[config.mk]
export PLATFORM = ihp-sg13g2
export DESIGN_NAME = slurm32_cpu_writeback
export DESIGN_NICKNAME = d
export VERILOG_FILES = /design/src/rtl/slurm32_cpu_writeback.sv
export SDC_FILE = /design/constraint.sdc
export NUM_CORES = 1
export LEC_CHECK = 0
export ABC_AREA = 0
export BUFFER_PORTS_ARGS = -buffer_cell sg13g2_buf_2
export CELL_PAD_IN_SITES_DETAIL_PLACEMENT = 0
export CELL_PAD_IN_SITES_GLOBAL_PLACEMENT = 1
export CORE_MARGIN = 18
export CORE_UTILIZATION = 45
export CTS_CLUSTER_SIZE = 6
export DETAILED_ROUTE_END_ITERATION = 10
export PLACE_DENSITY = 0.9
export SLEW_MARGIN = 30
export SYNTH_ARGS = -nofsm -noshare
export SYNTH_HDL_FRONTEND = slang
export SYNTH_SLANG_ARGS = --single-unit
[constraint.sdc]
create_clock -name CLK -period 2.1 [get_ports CLK]
set_clock_uncertainty 0.05 [all_clocks]
set_input_delay 0 -clock CLK [delete_from_list [all_inputs] [get_ports CLK]]
set_output_delay 0 -clock CLK [all_outputs]
set_load 0.01 [all_outputs]
[src/rtl/slurm32_cpu_writeback.sv]
// SLURM32 writeback stage: merges ALU results and in-order load returns into
// the single register-file write port, tracks outstanding loads for hazards.
// Optional feature macro: SLURM32_WB_BYPASS_EN (adds byp_valid/byp_sel/byp_data
// and drops the in-flight write term from hz_stall).
module slurm32_cpu_writeback #(
  parameter int unsigned REG_BITS = 8,
  parameter int unsigned BITS     = 32,
  parameter int unsigned LQ_DEPTH = 4
) (
  input  logic                CLK,
  input  logic                RSTb,
  input  logic                alu_valid,
  input  logic [REG_BITS-1:0] alu_reg,
  input  logic [BITS-1:0]     alu_data,
  output logic                alu_ready,
  input  logic                ld_issue_valid,
  input  logic [REG_BITS-1:0] ld_issue_reg,
  output logic                ld_issue_ready,
  input  logic                mem_rvalid,
  input  logic [BITS-1:0]     mem_rdata,
  input  logic [REG_BITS-1:0] hz_regA,
  input  logic [REG_BITS-1:0] hz_regB,
  output logic                hz_stall,
  output logic                lq_err,
`ifdef SLURM32_WB_BYPASS_EN
  output logic                byp_valid,
  output logic [REG_BITS-1:0] byp_sel,
  output logic [BITS-1:0]     byp_data,
`endif
  output logic [REG_BITS-1:0] regIn_sel,
  output logic [BITS-1:0]     regIn_data
);

  localparam int unsigned PTR_W = $clog2(LQ_DEPTH);
  localparam int unsigned CNT_W = $clog2(LQ_DEPTH + 1);

  logic [REG_BITS-1:0] lq_mem [LQ_DEPTH];
  logic [PTR_W-1:0]    rd_ptr;
  logic [PTR_W-1:0]    wr_ptr;
  logic [CNT_W-1:0]    count;
  logic [LQ_DEPTH-1:0] lq_vld;

  logic pop;
  logic push;
  logic ret_empty;
  logic hz_a;
  logic hz_b;

  // Load return pops the head only when something is outstanding
  assign pop       = mem_rvalid && (count != '0);
  assign ret_empty = mem_rvalid && (count == '0);
  assign alu_ready = !pop;

  // Issue readiness depends on registered occupancy only
  assign ld_issue_ready = (count != CNT_W'(LQ_DEPTH));
  assign push           = ld_issue_valid && ld_issue_ready;

  // Mark queue slots that lie within [rd_ptr, rd_ptr+count)
  always_comb begin
    lq_vld = '0;
    for (int unsigned i = 0; i < LQ_DEPTH; i++) begin
      if (CNT_W'(PTR_W'(PTR_W'(i) - rd_ptr)) < count) begin
        lq_vld[i] = 1'b1;
      end
    end
  end

  // Source-register hazard against queued loads and the in-flight write
  always_comb begin
    hz_a = 1'b0;
    hz_b = 1'b0;
    for (int unsigned i = 0; i < LQ_DEPTH; i++) begin
      if (lq_vld[i] && (lq_mem[i] == hz_regA)) hz_a = 1'b1;
      if (lq_vld[i] && (lq_mem[i] == hz_regB)) hz_b = 1'b1;
    end
`ifndef SLURM32_WB_BYPASS_EN
    if (regIn_sel == hz_regA) hz_a = 1'b1;
    if (regIn_sel == hz_regB) hz_b = 1'b1;
`endif
    hz_stall = ((hz_regA != '0) && hz_a) || ((hz_regB != '0) && hz_b);
  end

  // Load queue storage and pointers
  always_ff @(posedge CLK) begin
    if (RSTb) begin
      rd_ptr <= '0;
      wr_ptr <= '0;
      count  <= '0;
      for (int unsigned i = 0; i < LQ_DEPTH; i++) lq_mem[i] <= '0;
    end else begin
      if (push) begin
        lq_mem[wr_ptr] <= ld_issue_reg;
        wr_ptr         <= wr_ptr + PTR_W'(1);
      end
      if (pop) rd_ptr <= rd_ptr + PTR_W'(1);
      if (push && !pop)      count <= count + CNT_W'(1);
      else if (pop && !push) count <= count - CNT_W'(1);
    end
  end

  // Registered write arbitration: load return beats ALU, else r0/0
  always_ff @(posedge CLK) begin
    if (RSTb) begin
      regIn_sel  <= '0;
      regIn_data <= '0;
    end else if (pop) begin
      regIn_sel  <= lq_mem[rd_ptr];
      regIn_data <= mem_rdata;
    end else if (alu_valid) begin
      regIn_sel  <= alu_reg;
      regIn_data <= alu_data;
    end else begin
      regIn_sel  <= '0;
      regIn_data <= '0;
    end
  end

  // Sticky error for a return with nothing outstanding
  always_ff @(posedge CLK) begin
    if (RSTb) lq_err <= 1'b0;
    else if (ret_empty) lq_err <= 1'b1;
  end

`ifdef SLURM32_WB_BYPASS_EN
  // Bypass valid tracks a non-r0 write, registered alongside regIn_sel
  always_ff @(posedge CLK) begin
    if (RSTb) begin
      byp_valid <= 1'b0;
    end else if (pop) begin
      byp_valid <= (lq_mem[rd_ptr] != '0);
    end else if (alu_valid) begin
      byp_valid <= (alu_reg != '0);
    end else begin
      byp_valid <= 1'b0;
    end
  end

  assign byp_sel  = regIn_sel;
  assign byp_data = regIn_data;
`endif

endmodule

## Word-level counts from Yosys, hierarchy flattened

Memories as Yosys holds them, arrays and structs flattened. A register that Yosys moved wholly into a read port is not among the register bits.
Cells that the tools add are included.

| storage, ports and cells | value |
|---|---|
| memory bits (writable) | 32 |
| register bits after elaboration | 48 |
| output and inout port bits | 44 |
| logic and storage cells | 84 |
| memories kept | 1 |

Memory list:

| name | words | width | read ports | clocked after memory_dff | write ports | RTL line | source |
|---|---|---|---|---|---|---|---|
| lq_mem | 4 | 8 | 5 | 1 | 4 | 37 | `logic [REG_BITS-1:0] lq_mem [LQ_DEPTH];` |

| operators by class | value |
|---|---|
| muxes and demuxes | 30 |
| magnitude comparators | 4 |
| reductions and logical operators | 24 |
| add/sub/neg operators | 8 |
| equal/unequal tests | 11 |

Operator list:

| cell | count |
|---|---|
| == test 8 bit | 10 |
| two-way mux 32 bit | 2 |
| two-way mux 8 bit | 3 |
| two-way mux 1 bit | 20 |
| nonzero test 8 bit | 2 |
| logical AND 1 bit | 15 |
| less-than comparator 2 x 3 -> 1 bit | 4 |
| OR reduction 8 bit | 1 |
| two-way mux 2 bit | 3 |
| two-way mux 3 bit | 2 |
| adder 2 x 1 -> 2 bit, second input constant | 2 |
| subtractor 1 x 2 -> 2 bit, first input constant | 2 |
| subtractor 2 bit, first input constant | 2 |
| adder 3 x 1 -> 3 bit, second input constant | 1 |
| logical NOT 3 bit | 1 |
| inequality test 3 bit, second input constant | 1 |
| nonzero test 3 bit | 1 |
| subtractor 3 x 1 -> 3 bit, second input constant | 1 |
| logical NOT 1 bit | 2 |
| nonzero test 2 bit | 1 |
| logical OR 1 bit | 1 |

## Depth between registers and ports, before layout

Gate-level depths: netlist of run 1.

| depth | value |
|---|---|
| depth after elaboration | 11 |
| depth in mapped cells | 9 |
| mapped depth without buffers | 7 |

## Worst setup path after synthesis of run 1

Ideal clock, no wire load.

| path | value |
|---|---|
| kind | register -> register |
| start | register count[0] |
| end | memory lq_mem[0][7] |
| clock period less this slack | 1162 ps |
| cell stages (with the launch flop) | 9 |
| data arrival time | 985 ps |
| slack | 938 ps |
| library setup time | 127 ps |
| data required time | 1923 ps |
| path through | dfrbpq_1 buf_16 nor2_2 a21oi_2 nand2_2 nor3_2 buf_8 nand2_2 o21ai_1 |

RTL lines:

| what | RTL line | source |
|---|---|---|
| start: declaration | 40 | `logic [CNT_W-1:0] count;` |
| start signal: assignment | 96 | `if (push && !pop) count <= count + CNT_W'(1);` |
| start signal: assignment | 97 | `else if (pop && !push) count <= count - CNT_W'(1);` |
| end: declaration | 37 |  |

## Final worst setup path of run 1

| path | value |
|---|---|
| start | register count[2] |
| end | register regIn_data[24] |

| on the way | value |
|---|---|
| longest elaborated chain between the ends | 3 |

RTL lines:

| what | RTL line | source |
|---|---|---|
| nonzero test 3 bit | 50 | `assign pop = mem_rvalid && (count != '0);` |
| logical AND 1 bit | 50 |  |
| two-way mux 32 bit | 106 | `end else if (pop) begin` |
| end signal: assignment | 108 | `regIn_data <= mem_rdata;` |
| end signal: assignment | 111 | `regIn_data <= alu_data;` |
| end: declaration | 31 | `output logic [BITS-1:0] regIn_data` |

No other way between the ends.
A chain may end at the register's enable or synchronous reset.

==> summary.md, run 1 <==
| Metric | Value |
|---|---|
| Nets@finish | `943` |
| Final Critical Period | `1.94 ns` |
| Max-fanout violation count | `1` |
| Hold Vio Cnt, Final | `0` |
| Critical path startpoint category | `register` |
| Crit end category | `register` |
| Failing checks | `max-fanout violations` |
| Total Wirelength | `23600 um` |
| Vias in the first global route | `4786` |
| Pre-antenna DRT Iters | `4` |
| Setup TNS | `0 ns` |
| Worst Tran Pin Value | `0.390 ns` |
| Detail Placement HPWL | `17100 um` |
| Top area cells in the synthesized netlist | `dfrbpq_1 (46%), xor2_1 (8.2%), nand2_1 (6.3%), xnor2_1 (6.2%), nand3_1 (5.5%)` |
| Normalized max-slew margin | `84.5%` |
| Max Root-Sink Buffers | `2` |
| Total Die Area | `30700 um2` |
| F_max | `515 MHz` |
| Port bufs | `144` |
| Remaining Overflow, GRT | `0` |
| I/O pin count | `145` |
| Leak Pwr | `0.500 uW` |
| Depth of the CTS H-tree | `4` |
| Max-cap violation count | `0` |
| Critical path arrival | `2.07 ns` |
| Synth Register Bits | `82` |
| Post-synth top cells | `dfrbpq_1 (82), nand2_1 (76), nand3_1 (53), xor2_1 (49), a21oi_1 (47)` |
| Die Y | `175 um` |
| Root Buffer | `buf_8` |
| N_diodes | `0` |
| CTS Sinks | `82` |
| Synth area leader | `dfrbpq_1` |
| Mapped Cells | `530` |
| Synthesis-to-layout area growth | `44.1%` |
| Initial antenna violation count | `0` |
| Max-slew violation count | `0` |
| Syn. warnings | `1` |
| CP Class | `reg2reg` |
| Residual DRC | `0` |
| R2r setup slk | `0.16 ns` |
| Ys flop type | `dfrbpq_1` |
| Syn Area/Cell | `16.4 um2` |
| Die width | `175 um` |
| Setup Fix Bufs, Post-CTS | `0` |
| Synth unique cells | `30` |
| Share of cells above drive strength 1 | `20.7%` |
| DRT iter0 DRCs | `337` |
| Vias per std cell | `5.64` |
| TritonCTS Buffers | `17` |
| First-pass GRT wire length | `35300 um` |
| GRT Util Overall | `10.4%` |
| Worst-skew pair later-pin latency | `0.30 ns` |
| CTS tree | `done` |
| # rows | `36` |
| GP Congestion | `0.568` |
| RSZ-0062 raised after global routing | `false` |
| # setup viols final | `0` |
| ANT nets after route | `0` |
| Pwr dens | `421 nW/um2` |
| Max VDD drop | `9370 uV` |
| HP Class | `in2reg` |
| Crit Path Max Fanout | `8` |
| Status | `complete, but fails checks` |
| Most frequent cell after synthesis | `dfrbpq_1` |
| Routed WL per cell | `27.7 um` |
| Crit share post-route | `92.4%` |
| Vias | `4817` |
| Placeable Area | `18900 um2` |
| Largest net degree at the start of global routing | `17` |
| Worst path required time | `2.23 ns` |
| Sequential share of the synthesized area | `46.1%` |
| N_taps | `0` |
| CTS clk-pin slew, worst paths | `0.03 ns` |
| Core Util, Final | `66.5%` |
| Share of Yosys cell area claimed by the top area cell type | `46.1%` |
| Starting density of the core | `46.2%` |
| Mapped cell area | `8710 um2` |
worst paths after layout:
path	startpoint	to	depth (start not counted)
setup / recovery	count[2]	regIn_data[24]	9
hold / removal	alu_valid	regIn_sel[3]	5
setup reg to reg	count[2]	regIn_data[24]	9
hold reg to reg	lq_err	lq_err	2
critical path, stage by stage, from the launching register on:
cell and delay (ns):
dfrbpq_1 0.23, inv_1 0.12, a21oi_2 0.15, inv_2 0.11, buf_1 0.17, buf_1 0.17
buf_1 0.19, nand3_1 0.13, a21oi_1 0.11, dlygate4sd3_1 0.39
through the flow:
stage	total power, uW	setup slack [ns]	hold WS, ns	cells	instance area (um2)
5_1_grt	5480	0.0106	0.162	854	12600
6_report	5280	0.160	0.147	854	12600
4_1_cts	5260	0.0821	0.126	854	12500
3_5_place_dp	3400	0.486	0.125	739	10300
3_3_place_gp	3370	0.655	0.122	739	10300
2_1_floorplan	3150	0.938	0.0387	611	9300
kinds of logic (layout without fill, tap and decap cells):
logic type	count (synthesis)	after routing	share of synthesized area, %
compound gates	94	94	10.3
xor+xnor	86	86	14.3
buf+inv	74	317	7.39
flops	82	82	46.1
mux	8	8	3.50
other cells	1	82	0.0833
simple gates	185	185	18.3
area by class of cell:
type                            count  area (um2)
Clock buffer                       17         749
Clock inverter                     14        76.2
Fill cell                         869        6330
Inverter                           23         127
Multi-Input combinational cell    373        4050
Sequential cell                    82        4020
Tie cell                           82         595
Timing Repair Buffer              263        2940
cells in the final DEF (no fill, tap or decap), drive strengths merged, types with 4 or more instances in the layout:
cell,netlist,layout
buf,51,196
dlygate4sd3,0,84
dfrbpq,82,82
tiehi,1,82
nand2,82,82
nand3,53,53
xor2,49,49
a21oi,48,48
xnor2,37,37
inv,23,37
o21ai,29,29
nor4,16,16
nor2,16,16
a22oi,13,13
nand4,9,9
mux4,8,8
nor3,4,4
repair_timing:
item                                    4_1_cts  5_1_grt
resized for setup                             0        2
hold buffers                                 84        0
endpoints found under the setup margin        0       11
hold endpoints to repair                     75        0
state kept, by name, summed over array words and instances (netlist names), named ones only:
| name | cells |
|---|---|
| lq_err | 1 |
| lq_mem | 32 |
| regIn_data | 32 |
| count | 3 |
| wr_ptr | 2 |
| regIn_sel | 8 |
| rd_ptr | 2 |
where the power goes:
part	switching [uW]	internal [uW]	total, uW
clock	532	1160	1690
combinational	524	590	1110
sequential	114	2360	2480
total	1170	4110	5280
layer usage:
metal / wire length, um / vias to the layer above / GRT usage (%)
Metal4: 1350 / 4 / 0.872
Metal1: - / 2418 / -
Metal3: 10100 / 200 / 15.3
Metal5: 36 / - / 0
Metal2: 12200 / 2195 / 26.7
Power figures use the tool's default switching activity.
==> inputs of run 2 (changes only) <==
CORE_ASPECT_RATIO = 1.75   (was default)
CTS_BUF_LIST = sg13g2_buf_8 sg13g2_buf_16   (was default)
==> run 2 against run 1 <==
Net effect:
- the flow still finishes with violations (max-fanout violations)
- critical endpoint is now regIn_data[4]
- final cell count up 0.12%
- critical path depth down 1
- fmax up 0.91%
- global-route usage up 0.59 points
- routed wire length up 5.9%
- critical path type unchanged
- via count up 5.0%
- clock power about the same
- clock-buffer cell count unchanged
- sequential share of layout area about the same
- non-clock buffer count up 1
- final area up 0.10%
- flip-flop and latch count unchanged
==> summary.md, run 2 (synthesized netlist as in run 1, its figures left out) <==
| Metric | Value |
|---|---|
| Depth of the CTS H-tree | `4 (unchanged)` |
| Vias per std cell | `5.92 (+4.9%)` |
| Total Wirelength | `25000 um (+5.9%)` |
| Sw Share | `22.6% (+0.43 points)` |
| GP Congestion | `0.531 (-6.5%)` |
| GRT Util Overall | `10.9% (+0.59 points)` |
| Critical path arrival | `2.05 ns (-0.02 ns)` |
| Metal4 global-route usage | `1.84% (+0.97 points)` |
| Starting density of the core | `45.9% (-0.26 points)` |
| N_diodes | `0 (unchanged)` |
| Nets@finish | `944 (+0.11%)` |
| Reg power frac | `46.7% (-0.2 points)` |
| Remaining Overflow, GRT | `0 (unchanged)` |
| Final Non-Filler Cells | `855 (+0.12%)` |
| Final Critical Period | `1.92 ns (-0.0175 ns)` |
| Max-slew violation count | `0 (unchanged)` |
| Crit share post-route | `91.5% (-0.83 points)` |
| Commonest non-fill, non-tap cells in the layout | `buf_2 (145), dlygate4sd3_1 (85), dfrbpq_1 (82), tiehi (82), nand2_1 (76)` |
| Cell mode on critical path | `buf_1` |
| RSZ-0062 raised after global routing | `false` |
| Slowest cell on crit path | `dlygate4sd3_1` |
| Die width | `141 um (-19%)` |
| Crit Path Max Fanout | `8 (unchanged)` |
| Setup TNS | `0 ns (unchanged)` |
| Crit end category | `register` |
| Residual DRC | `0 (unchanged)` |
| Port bufs | `144 (unchanged)` |
| HP Class | `in2reg` |
| Pwr dens | `423 nW/um2 (+0.54%)` |
| Initial antenna violation count | `0 (unchanged)` |
| NetSw | `1200 uW (+2.6%)` |
| Worst Tran Pin Value | `0.408 ns (+0.0182 ns)` |
| Largest net degree at the start of global routing | `17 (unchanged)` |
| Vias | `5059 (+5.0%)` |
| Routed wl Metal4 | `2580 um (+91%)` |
| F_max | `520 MHz (+0.91%)` |
| Placed Instances | `739 (unchanged)` |
| Max-cap violation count | `0 (unchanged)` |
| Routed WL per cell | `29.3 um (+5.8%)` |
| WL Metal3 | `9250 um (-8.4%)` |
| Normalized max-slew margin | `83.7% (-0.73 points)` |
| Largest regs | `lq_mem: 32 flops, regIn_data: 32 flops, regIn_sel: 8 flops` |
| CP Class | `reg2reg` |
| Comb pwr share | `21.4% (+0.3 points)` |
| CTS Sinks | `82 (unchanged)` |
| Leak Pwr | `0.510 uW (+1.9%)` |
| Crit path largest cell delay | `0.40 ns (about the same)` |
| Synthesis-to-layout area growth | `44.2%` |
| R2r setup slk | `0.18 ns (+0.02 ns)` |
| CTS clk-pin slew, worst paths | `0.03 ns (about the same)` |
| TritonCTS Buffers | `17 (unchanged)` |
| Share of cells above drive strength 1 | `20.5% (-0.26 points)` |
| Internal power | `4120 uW (about the same)` |
| Metal2 Track Usage GR | `30.5% (+3.9 points)` |
| Metal3 usage | `13.6% (-1.8 points)` |
| Worst-skew pair later-pin latency | `0.30 ns (about the same)` |
| Setup Fix Bufs, Post-CTS | `0 (unchanged)` |
| Status | `complete, but fails checks` |
| Placeable Area | `19000 um2 (+0.58%)` |
| Worst-path cell chain | `inv_1 -> a21oi_2 -> inv_2 -> buf_1 -> buf_1 -> nand3_1 -> a21oi_1 -> dlygate4sd3_1` |
| Root Buffer | `buf_8` |
| ANT nets after route | `0 (unchanged)` |
| Max-fanout violation count | `1 (unchanged)` |
| Vias in the first global route | `4863 (+1.6%)` |
| Detail Placement HPWL | `17700 um (+3.4%)` |
| Grt peak-use layer | `Metal2` |
| Worst path required time | `2.23 ns (about the same)` |
| Die Y | `220 um (+26%)` |
| Total Die Area | `31100 um2 (+1.3%)` |
| Buf/Inv on CP | `5 (-1)` |
| CTS tree | `done` |
| Failing checks | `max-fanout violations` |
| Fin Hold WS | `0.0297 ns (-0.117 ns)` |
| Tot Pwr | `5320 uW (+0.64%)` |
| # rows | `48 (+33%)` |
| Top Family by Delay on Critical Path | `buffers and inverters` |
| Most common cell after layout, fill and taps aside | `buf_2` |
| Hold Vio Cnt, Final | `0 (unchanged)` |
| First-pass GRT wire length | `36800 um (+4.1%)` |
| Critical path startpoint category | `register` |
| DRT iter0 DRCs | `425 (+26%)` |
| Clk network pwr share | `31.9% (about the same)` |
| Max VDD drop | `4690 uV (-50%)` |
| Pre-antenna DRT Iters | `5 (+1)` |
| Max Root-Sink Buffers | `2 (unchanged)` |
| I/O pin count | `145 (unchanged)` |
| # setup viols final | `0 (unchanged)` |
| Wl on Metal2 | `13200 um (+8.7%)` |
| N_taps | `0 (unchanged)` |
run 2: worst min-delay path: stages:
cell and delay, ns:
buf_2 0.09, buf_1 0.11, nand3_1 0.07, a21oi_1 0.06
run 2: stage by stage:
step / utilization, % / worst slack, ns / cell area, um2
floorplan: - / 0.938 / 9300
global placement: 54.5 / 0.669 / 10300
detailed placement: 54.5 / 0.570 / 10300
CTS: 66.2 / 0.175 / 12600
global route: 66.2 / 0.00223 / 12600
finish: 66.2 / 0.178 / 12600
run 2: per-layer routing:
layer,vias to the layer above,part of all wire [%]
Metal1,2422,-
Metal2,2322,53
Metal3,311,37
Metal4,4,10
Metal5,-,0.0040
run 2: layout make-up:
class                   instances  area (um2)
clock buffers                  17         749
clock inverters                14        76.2
fillers                       873        6420
inverters                      23         127
multi-input cells             373        4050
flip-flops and latches         82        4020
tie cells                      82         595
repair buffers                264        2950
run 2: path summary, 6_finish.rpt:
| kind | from | end | depth (start not counted) |
|---|---|---|---|
| worst max-delay path | count[2] | regIn_data[4] | 8 |
| worst min-delay path | alu_valid | regIn_sel[7] | 4 |
| worst max register to register | count[2] | regIn_data[4] | 8 |
| worst min register to register | lq_err | lq_err | 2 |
run 2: power groups by stage:
stage	sequential (uW)	clock, uW	combinational (uW)
floorplan	2460	0	691
global placement	2490	0	892
detailed placement	2490	0	917
CTS	2480	1710	1090
global route	2500	1780	1220
finish	2480	1700	1140
run 2: repair_timing:
item,4_1_cts,5_1_grt
hold endpoints to repair,75,0
hold buffers,85,0
endpoints found under the setup margin,0,12
resized for setup,0,1
==> inputs of run 3 (changes only) <==
RECOVER_POWER = 25   (was default)
==> run 3 against run 2 <==
Net effect:
- the run still ends with max-fanout violations unresolved
- critical path depth unchanged
- routed wire length decreased by 0.20%
- combinational power about the same
==> summary.md, run 3 (synthesized netlist as in run 1, its figures left out) <==
| Metric | Value |
|---|---|
| # fillers | `899 (+3.0%)` |
| Worst path required time | `2.23 ns (about the same)` |
| Crit end category | `register` |
| Initial antenna violation count | `0 (unchanged)` |
| Crit Path Max Fanout | `8 (unchanged)` |
| Normalized max-slew margin | `84.1% (+0.35 points)` |
| Worst-skew pair later-pin latency | `0.30 ns (about the same)` |
| Vias per std cell | `5.90 (-0.22%)` |
| Largest net degree at the start of global routing | `17 (unchanged)` |
| Detail Placement HPWL | `17700 um (unchanged)` |
| Depth of the CTS H-tree | `4 (unchanged)` |
| R2r setup slk | `0.18 ns (about the same)` |
| Worst Tran Pin Value | `0.399 ns (-0.00877 ns)` |
| N_diodes | `0 (unchanged)` |
| Nets@finish | `944 (unchanged)` |
| Die Y | `220 um (unchanged)` |
| Residual DRC | `0 (unchanged)` |
| CP startpoint | `count[2]` |
| Worst-path cell chain | `inv_1 -> a21oi_2 -> inv_2 -> buf_1 -> buf_1 -> nand3_1 -> a21oi_1 -> dlygate4sd3_1` |
| Register area | `4020 um2 (unchanged)` |
| Leak Pwr | `0.508 uW (-0.35%)` |
| Placeable Area | `19000 um2 (unchanged)` |
| Slowest cell on crit path | `dlygate4sd3_1` |
| Multi-input logic area | `4050 um2 (unchanged)` |
| Max Root-Sink Buffers | `2 (unchanged)` |
| Share of cells above drive strength 1 | `16.8% (-3.6 points)` |
| N_taps | `0 (unchanged)` |
| CTS clk-pin slew, worst paths | `0.03 ns (about the same)` |
| CTS tree | `done` |
| Crit share post-route | `91.5% (about the same)` |
| Reg2Reg Depth | `8 (unchanged)` |
| I/O pin count | `145 (unchanged)` |
| F_max | `521 MHz (about the same)` |
| Total Die Area | `31100 um2 (unchanged)` |
| Routed WL per cell | `29.2 um (-0.20%)` |
| Tot Pwr | `5300 uW (-0.28%)` |
| # rows | `48 (unchanged)` |
| Vias in the first global route | `4863 (unchanged)` |
| Cell mode on critical path | `buf_1` |
| CTS Sinks | `82 (unchanged)` |
| Synthesis-to-layout area growth | `43.6%` |
| WL Metal3 | `9220 um (-0.31%)` |
| FF-to-FF End | `regIn_data[4]` |
| Setup TNS | `0 ns (unchanged)` |
| Vias | `5048 (-0.22%)` |
| Die width | `141 um (unchanged)` |
| Commonest non-fill, non-tap cells in the layout | `buf_2 (114), dlygate4sd3_1 (85), dfrbpq_1 (82), tiehi (82), nand2_1 (76)` |
| Placed Instances | `739 (unchanged)` |
| Status | `complete, but fails checks` |
| Setup Fix Bufs, Post-CTS | `0 (unchanged)` |
| Largest regs | `lq_mem: 32 flops, regIn_data: 32 flops, regIn_sel: 8 flops` |
| Max VDD drop | `7250 uV (+55%)` |
| Worst reg2reg startpoint | `count[2]` |
| Total Wirelength | `25000 um (-0.20%)` |
| Final Critical Period | `1.92 ns (-0.00158 ns)` |
| Failing checks | `max-fanout violations` |
| Pwr dens | `424 nW/um2 (+0.16%)` |
| Hold Vio Cnt, Final | `0 (unchanged)` |
| Most common cell after layout, fill and taps aside | `buf_2` |
| Crit path largest cell delay | `0.40 ns (about the same)` |
| Critical path startpoint category | `register` |
| Wl on Metal2 | `13400 um (+1.3%)` |
| Root Buffer | `buf_8` |
| TritonCTS Buffers | `17 (unchanged)` |
| Max-fanout violation count | `1 (unchanged)` |
| Critical path arrival | `2.05 ns (about the same)` |
| Port bufs | `144 (unchanged)` |
| Pre-antenna DRT Iters | `5 (unchanged)` |
| RSZ-0062 raised after global routing | `false` |
| Max-cap violation count | `0 (unchanged)` |
| CP Class | `reg2reg` |
| HP Class | `in2reg` |
| # setup viols final | `0 (unchanged)` |
| Routed wl Metal4 | `2380 um (-7.8%)` |
| Final Non-Filler Cells | `855 (unchanged)` |
| ANT nets after route | `0 (unchanged)` |
| First-pass GRT wire length | `36800 um (unchanged)` |
| Crit path capture | `regIn_data[4]` |
| Remaining Overflow, GRT | `0 (unchanged)` |
| Starting density of the core | `45.9% (unchanged)` |
| GRT Util Overall | `10.9% (unchanged)` |
| DRT iter0 DRCs | `371 (-13%)` |
| Max-slew violation count | `0 (unchanged)` |
| GP Congestion | `0.531 (unchanged)` |
[run 3: cell types whose count changed in the layout (fill, tap and decap cells not counted)]
cell,delta
buf_2,-31
buf_1,+31
[run 3: final cells by class]
| type | count | share of cell area (%) |
|---|---|---|
| Timing Repair Buffer | 264 | 23.1 |
| Multi-Input combinational cell | 373 | 32.4 |
| Clock buffer | 17 | 5.99 |
| Inverter | 23 | 1.02 |
| Tie cell | 82 | 4.76 |
| Sequential cell | 82 | 32.1 |
| Clock inverter | 14 | 0.609 |
[run 3: metrics by stage]
stage / instance area [um2] / util [%] / worst slack [ns] / hold WS (ns)
after detailed placement: 10300 / 54.5 / 0.570 / 0.125
after floorplan: 9300 / - / 0.938 / 0.0387
after CTS: 12600 / 66.2 / 0.175 / 0.00637
final: 12500 / 65.9 / 0.179 / 0.0284
after global routing: 12500 / 65.9 / 0.00223 / 0.0514
after global placement: 10300 / 54.5 / 0.669 / 0.119
[run 3: worst max-delay path: cells and delay by family (launching register included)]
kind / cells / cell delay [ns]
AND/OR/NAND/NOR: 1 / 0.16
buffers and inverters: 5 / 1.08
flip-flops: 1 / 0.24
AO/OA/AOI/OAI: 2 / 0.28
[run 3: metal layers]
layer | track usage (%) | part of all wire, %
Metal2 | 30.5 | 54
Metal3 | 13.6 | 37
Metal4 | 1.84 | 9.5
Metal5 | 0 | 0.040
[run 3: worst min-delay path by stage]
stage,startpoint,endpoint,slack (ns),cells past startpoint
floorplan,ld_issue_reg[6],lq_mem[0][6],0.04,2
global placement,RSTb,regIn_data[9],0.12,2
detailed placement,mem_rdata[10],regIn_data[10],0.13,3
CTS,alu_valid,regIn_sel[7],0.006,4
global route,alu_valid,regIn_sel[7],0.05,4
finish,alu_valid,regIn_sel[7],0.03,4
[run 3: timing repair]
item,CTS,global route
endpoints found under the setup margin,0,12
hold endpoints to repair,75,0
hold buffers,85,0
gates resized for setup,0,1
[run 3: report_power, final]
group	internal, uW	switching [uW]	total (uW)
registers	2360	117	2480
logic	576	543	1120
clock network	1160	543	1700
